### config.mk
export PLATFORM = asap7
export DESIGN_NAME = id_stage
export DESIGN_NICKNAME = d
export VERILOG_FILES = /design/src/rtl/proc_pkg.sv /design/src/rtl/reg_file.sv /design/src/rtl/id_stage.sv
export SDC_FILE = /design/constraint.sdc
export NUM_CORES = 1
export LEC_CHECK = 0
export BUFFER_PORTS_ARGS = -buffer_cell BUFx2_ASAP7_75t_R
export CAP_MARGIN = 10
export CORE_ASPECT_RATIO = 0.7
export CORE_MARGIN = 1.2
export CORE_UTILIZATION = 30
export CORNER = WC
export DETAILED_ROUTE_END_ITERATION = 6
export PLACE_DENSITY = 0.56
export SYNTH_ARGS = -nofsm -noshare
export SYNTH_HDL_FRONTEND = slang
export SYNTH_SLANG_ARGS = --single-unit
### constraint.sdc
# times in ps, capacitances in fF
create_clock -name clock -period 590 [get_ports clock]
set_input_delay 88.5 -clock clock [delete_from_list [all_inputs] [get_ports clock]]
set_output_delay 88.5 -clock clock [all_outputs]
set_load 2 [all_outputs]
### src/rtl/proc_pkg.sv
// Shared constants and types for the 16-bit processor datapath.
package proc_pkg;

  localparam int DATA_W     = 16;
  localparam int REG_ADDR_W = 3;
  localparam int IMM_W      = 8;
  localparam int NUM_REGS   = 2 ** REG_ADDR_W;

  localparam logic [1:0] FUNCT_ZEXT = 2'b11;

  typedef logic [DATA_W-1:0]     data_t;
  typedef logic [REG_ADDR_W-1:0] reg_idx_t;

endpackage

### src/rtl/reg_file.sv
// 8x16 register file: one synchronous write, two combinational reads, r0 = 0.
// Define ID_BYPASS_EN for same-cycle write-through forwarding.
module reg_file
  import proc_pkg::*;
(
  input  logic                  i_clk,
  input  logic                  i_rst,
  input  logic [REG_ADDR_W-1:0] i_rs,
  input  logic [REG_ADDR_W-1:0] i_rt,
  input  logic [REG_ADDR_W-1:0] i_rd,
  input  logic [DATA_W-1:0]     i_wd,
  input  logic                  i_we,
  output logic [DATA_W-1:0]     o_rd1,
  output logic [DATA_W-1:0]     o_rd2
);

  data_t r_regs [NUM_REGS];
  logic  w_wr;

  // r0 is never written, so it stays at its reset value
  assign w_wr = i_we && (i_rd != '0);

  always_ff @(posedge i_clk) begin
    if (i_rst) begin
      for (int i = 0; i < NUM_REGS; i++) begin
        r_regs[i] <= '0;
      end
    end else if (w_wr) begin
      r_regs[i_rd] <= i_wd;
    end
  end

`ifdef ID_BYPASS_EN
  logic w_fwd1;
  logic w_fwd2;

  assign w_fwd1 = w_wr && !i_rst && (i_rd == i_rs);
  assign w_fwd2 = w_wr && !i_rst && (i_rd == i_rt);

  always_comb begin
    o_rd1 = '0;
    o_rd2 = '0;
    if (w_fwd1) begin
      o_rd1 = i_wd;
    end else if (i_rs != '0) begin
      o_rd1 = r_regs[i_rs];
    end
    if (w_fwd2) begin
      o_rd2 = i_wd;
    end else if (i_rt != '0) begin
      o_rd2 = r_regs[i_rt];
    end
  end
`else
  always_comb begin
    o_rd1 = '0;
    o_rd2 = '0;
    if (i_rs != '0) begin
      o_rd1 = r_regs[i_rs];
    end
    if (i_rt != '0) begin
      o_rd2 = r_regs[i_rt];
    end
  end
`endif

endmodule

### src/rtl/id_stage.sv
// Instruction-decode stage: register file, immediate extension, PC+4 pass.
// Define ID_BYPASS_EN to forward same-cycle writeback data to the reads.
module id_stage
  import proc_pkg::*;
(
  input  logic                  clock,
  input  logic                  reset,
  input  logic [REG_ADDR_W-1:0] rs,
  input  logic [REG_ADDR_W-1:0] rt,
  input  logic [REG_ADDR_W-1:0] rd,
  input  logic [1:0]            funct,
  input  logic [IMM_W-1:0]      addressjump,
  input  logic [DATA_W-1:0]     PC4,
  input  logic [DATA_W-1:0]     writeDat,
  input  logic                  RegWrite,
  output logic [DATA_W-1:0]     readData1,
  output logic [DATA_W-1:0]     readData2,
  output logic [DATA_W-1:0]     extendedSignal,
  output logic [DATA_W-1:0]     PC4_outpuID
);

  logic w_zext;

  reg_file u_rf (
    .i_clk (clock),
    .i_rst (reset),
    .i_rs  (rs),
    .i_rt  (rt),
    .i_rd  (rd),
    .i_wd  (writeDat),
    .i_we  (RegWrite),
    .o_rd1 (readData1),
    .o_rd2 (readData2)
  );

  assign w_zext = (funct == FUNCT_ZEXT);

  assign extendedSignal = w_zext
    ? {{(DATA_W-IMM_W){1'b0}}, addressjump}
    : {{(DATA_W-IMM_W){addressjump[IMM_W-1]}}, addressjump};

  assign PC4_outpuID = PC4;

endmodule

---- After elaboration in Yosys (flattened, before gate mapping) ----
Memories as Yosys holds them, arrays and structs flattened.
Cells that the tools add are included.
operators by class
  equality and inequality tests ........... 1
  muxes and demuxes ....................... 11
  reductions and logical operators ........ 5
operators with widths
  kind                  number
  $mux W16              4
  $reduce_or A16 Y1     1
  $reduce_bool A3 Y1    3
  $mux W1               6
  $mux W3               1
  $eq A2 B2 Y1 const B  1
  $logic_and A1 B1 Y1   1
word-level totals
  word-level logic and storage cells ...... 18
  register bits after elaboration ......... 0
  RAM bits ................................ 128
  bits of input ports ..................... 54
  output and inout port bits .............. 64
  memories kept ........................... 1
memories
  memory       depth  bits a word  rd ports  clocked after memory_dff  write ports  RTL line        RTL
  u_rf.r_regs  8      16           2         0                         8            reg_file.sv:17  data_t r_regs [NUM_REGS];

---- Longest topological paths before layout ----
  depth in word-level cells ............... 7
  mapped depth ............................ 6

---- Cells and area by module ----
A second synthesis with hierarchy kept.
unflattened totals
  cell total of the unflattened synthesis .. 777
  area total of the unflattened synthesis .. 98.517 sq um
by module, submodules not included
  module    cells each  instances  area an instance (sq um)  sequential area each (sq um)
  reg_file  744         1          96.082                    32.659
  id_stage  33          1          2.435                     0.000

---- Least setup slack after synthesis ----
No wires, ideal clock.
  path type ............................... input to output
  start point ............................. input rs[1]
  end point ............................... output readData1[14]
  stages on the path ...................... 5
  arrival ................................. 310.8 ps
  path slack .............................. 190.7 ps
  buffers on the path ..................... 2
  cells stage by stage .................... BUFx2 -> BUFx2 -> NAND2x1 -> OA211x2 -> OA222x2
on the way
  cells in the longest elaborated chain, start to end .. 2
  elaborated cells between the ends (all ways) .. 3
  those cells by class .................... 1 x mux; 1 x reduce/logical; 1 x memory
RTL lines
  what                                                  RTL line        RTL
  start: declaration                                    id_stage.sv:8   input logic [REG_ADDR_W-1:0] rs,
  $mem_v2 Z8 W16 or $reduce_bool A3 Y1 (tied branches)  n/a
  $mux W16 (*)                                          reg_file.sv:58  if (i_rs != '0) begin
  end: declaration                                      id_stage.sv:16  output logic [DATA_W-1:0] readData1,
Mark *: on every way between the ends. The rest lies on a longest branch, timed or not.

---- Worst setup path in the final report ----
  start point ............................. input rs[1]
  end point ............................... output readData1[1]
The elaborated chain is that of the path after synthesis.

==> results.ini <==
[cells_and_area]
number_of_diodes = 0
final_core_utilization_pct = 31.7
design.final.nets = 835
largest_register_ff_count = 112
largest-register = u_rf.r_regs
final_layout_size_suffix_gt1_share_pct = 44.9
flow.area_growth_from_synthesis_pct = 3.28
biggestRegsByFlops = u_rf.r_regs (112)

[sta]
post_route_setup_tns_ps = 0
timing_max_transition_violations_final = 0
period_needed_ps = 519
report.final.hold_viol_count = 0
grt_setup_unrepaired = false
finalSetupViolations = 0
max_clock_freq_mhz = 1930
max_slew.worst_pin.slew_ps = 224
layout_worst_path_cycle_share_pct = 88.0
slew_headroom_pct = 30.0
clock_skew_ps = 0

[die]
design.die.area_um2 = 422
die_w_um = 24.0
dieHeight_um = 17.5
floorplan.io_pins = 118
cell_row_count = 55
initial_core_util_pct = 30.7
core-area_um2 = 320

[clock_tree]
cts_root_buffer = BUFx8
post_cts.repair.setup_buffers = 0
htreeDepth = 3
clkSlewWorstSetupHoldPaths_ps = 29
cts_buffers = 9
cts_hold_buffers = 0
cts.path.max_buffers = 2
tritoncts = built
cts_resized = 0
cts.sink_count = 112
worstSkewPairLatency_ps = 83

[worst_setup_path]
end_kind = output port
crit_path_max_fanout = 20
path_type_of_the_worst_setup_path = in -> out
timing.critical_path.arrival_ps = 430
critPathLaunchType = input port
critical_path_required_ps = 501
rr_worst_depth = 2

[yosys]
synth_top_area_share_pct = 33.2
synthCells = 780
netlist-cell-type-count = 18
synth_area_per_inst_um2 = 0.126
yosysWarningCount = 1
synth.ff_latch_count = 112
post-synth-top-count-cell = OA21x2
post_synth_most_frequent_cells = OA21x2 (164), DFFHQNx1 (112), OAI21x1 (112)
mappedNetlistNets = 834
ys_top_cells_by_area = DFFHQNx1 (33%), OA21x2 (17%), OAI21x1 (13%)
leading_area_contributor_after_synthesis = DFFHQNx1
ys_dominant_reg_cell = DFFHQNx1
synth-async-reset-ratio_pct = 0
ys_seq_area_share_pct = 33.2
cell_area_after_technology_mapping_um2 = 98.3

[detailed_routing]
drt-pass1-iter-count = 4
dr_total_vias = 7210
first_iteration_detailed_routing_drc_count = 162
route.detailed.wl_per_inst_um = 2.63
postRouteWirelength_um = 2350
drt-vias-per-instance = 8.06
final_antenna_net_count = 0
remaining_routing_drc_violations = 0

[grt]
wire_length_of_the_first_global_routing_pass_um = 3460
grt_use_m2_pct = 16.7
global_route_m3_usage_pct = 11.8
grt_util_m4_pct = 2.45
pin_count_of_the_biggest_net_entering_global_routing = 57
globalRouteOverflowTotal = 0
global_route.usage.total_pct = 6.64
first_global_vias = 6083
busiest_layer = M2

[flow_run]
drv_cap = 0

[worst_hold_path]
timing.hold.worst.class = in -> reg
hold_path_depth = 2

[power_and_ir_drop]
vdd_drop_max_uv = 1890
total_power_mw = 0.379
cellPowerDensity_mw_per_mm2 = 3730
power.static_leakage_nw = 1360

[place]
io_buffer_count = 71
dp_hpwl_um = 1590
routabilityCongestion = 0.545

[run_status]
run_status = finished clean

-- critical path, cell delays in order --
cell and delay [ps]:
BUFx2 66, BUFx2 101, NAND2x1 23, OA211x2 57, OA222x2 48, BUFx2 36
-- path summary, 6_finish.rpt --
path | start | to | slack (ps)
worst max-delay path | rs[1] | readData1[1] | 71
worst min-delay path | writeDat[10] | u_rf.r_regs[6][10] | 53
worst max register to register | u_rf.r_regs[5][6] | u_rf.r_regs[5][6] | 405
worst min register to register | u_rf.r_regs[4][15] | u_rf.r_regs[4][15] | 99
-- metrics by stage --
| stage | area [um2] | hold slack, ps | setup WS (ps) | std cells |
|---|---|---|---|---|
| 2_1_floorplan | 98.3 | 96.1 | 191 | 780 |
| 3_3_place_gp | 99.6 | 99.5 | 78.0 | 880 |
| 3_5_place_dp | 99.6 | 99.6 | 75.8 | 880 |
| 4_1_cts | 102 | 52.1 | 74.4 | 894 |
| 5_1_grt | 102 | 48.8 | 59.2 | 894 |
| 6_report | 102 | 53.4 | 71.1 | 894 |
-- layout make-up --
cell class | count | area, um2
Multi-Input combinational cell | 497 | 53.4
Timing Repair Buffer | 94 | 7.36
Fill cell | 1513 | 218
Clock inverter | 1 | 0.0729
Inverter | 67 | 2.96
Clock buffer | 13 | 1.87
Sequential cell | 112 | 32.7
Tap cell | 110 | 3.21
-- kinds of logic after synthesis --
| group | synth area share (%) |
|---|---|
| flip-flops | 33.2 |
| AO/OA/AOI/OAI | 44.2 |
| AND/OR/NAND/NOR | 10.1 |
| buffers and inverters | 12.5 |
-- metal layers --
layer / share of wire [%] / wire length, um
M2: 44 / 1040
M3: 43 / 1020
M4: 8.8 / 208
M5: 3.2 / 76
M6: 0.085 / 2
M7: 0 / 0
-- cells in the final DEF, fill, tap and decap left out, drive strengths merged --
master and instances:
OA21 164, OAI21 112, DFFHQN 112, BUF 107, NAND2 91, INV 68
OA211 32, AO21 32, OA222 32, AND2 14, AOI21 13, OR5 5
OR4 2
-- power by group --
| part | switching (mW) | internal (mW) |
|---|---|---|
| registers | 0.00647 | 0.186 |
| clock network | 0.0571 | 0.0463 |
| logic | 0.0415 | 0.0400 |
No activity file was read; power rests on OpenSTA's default activity.
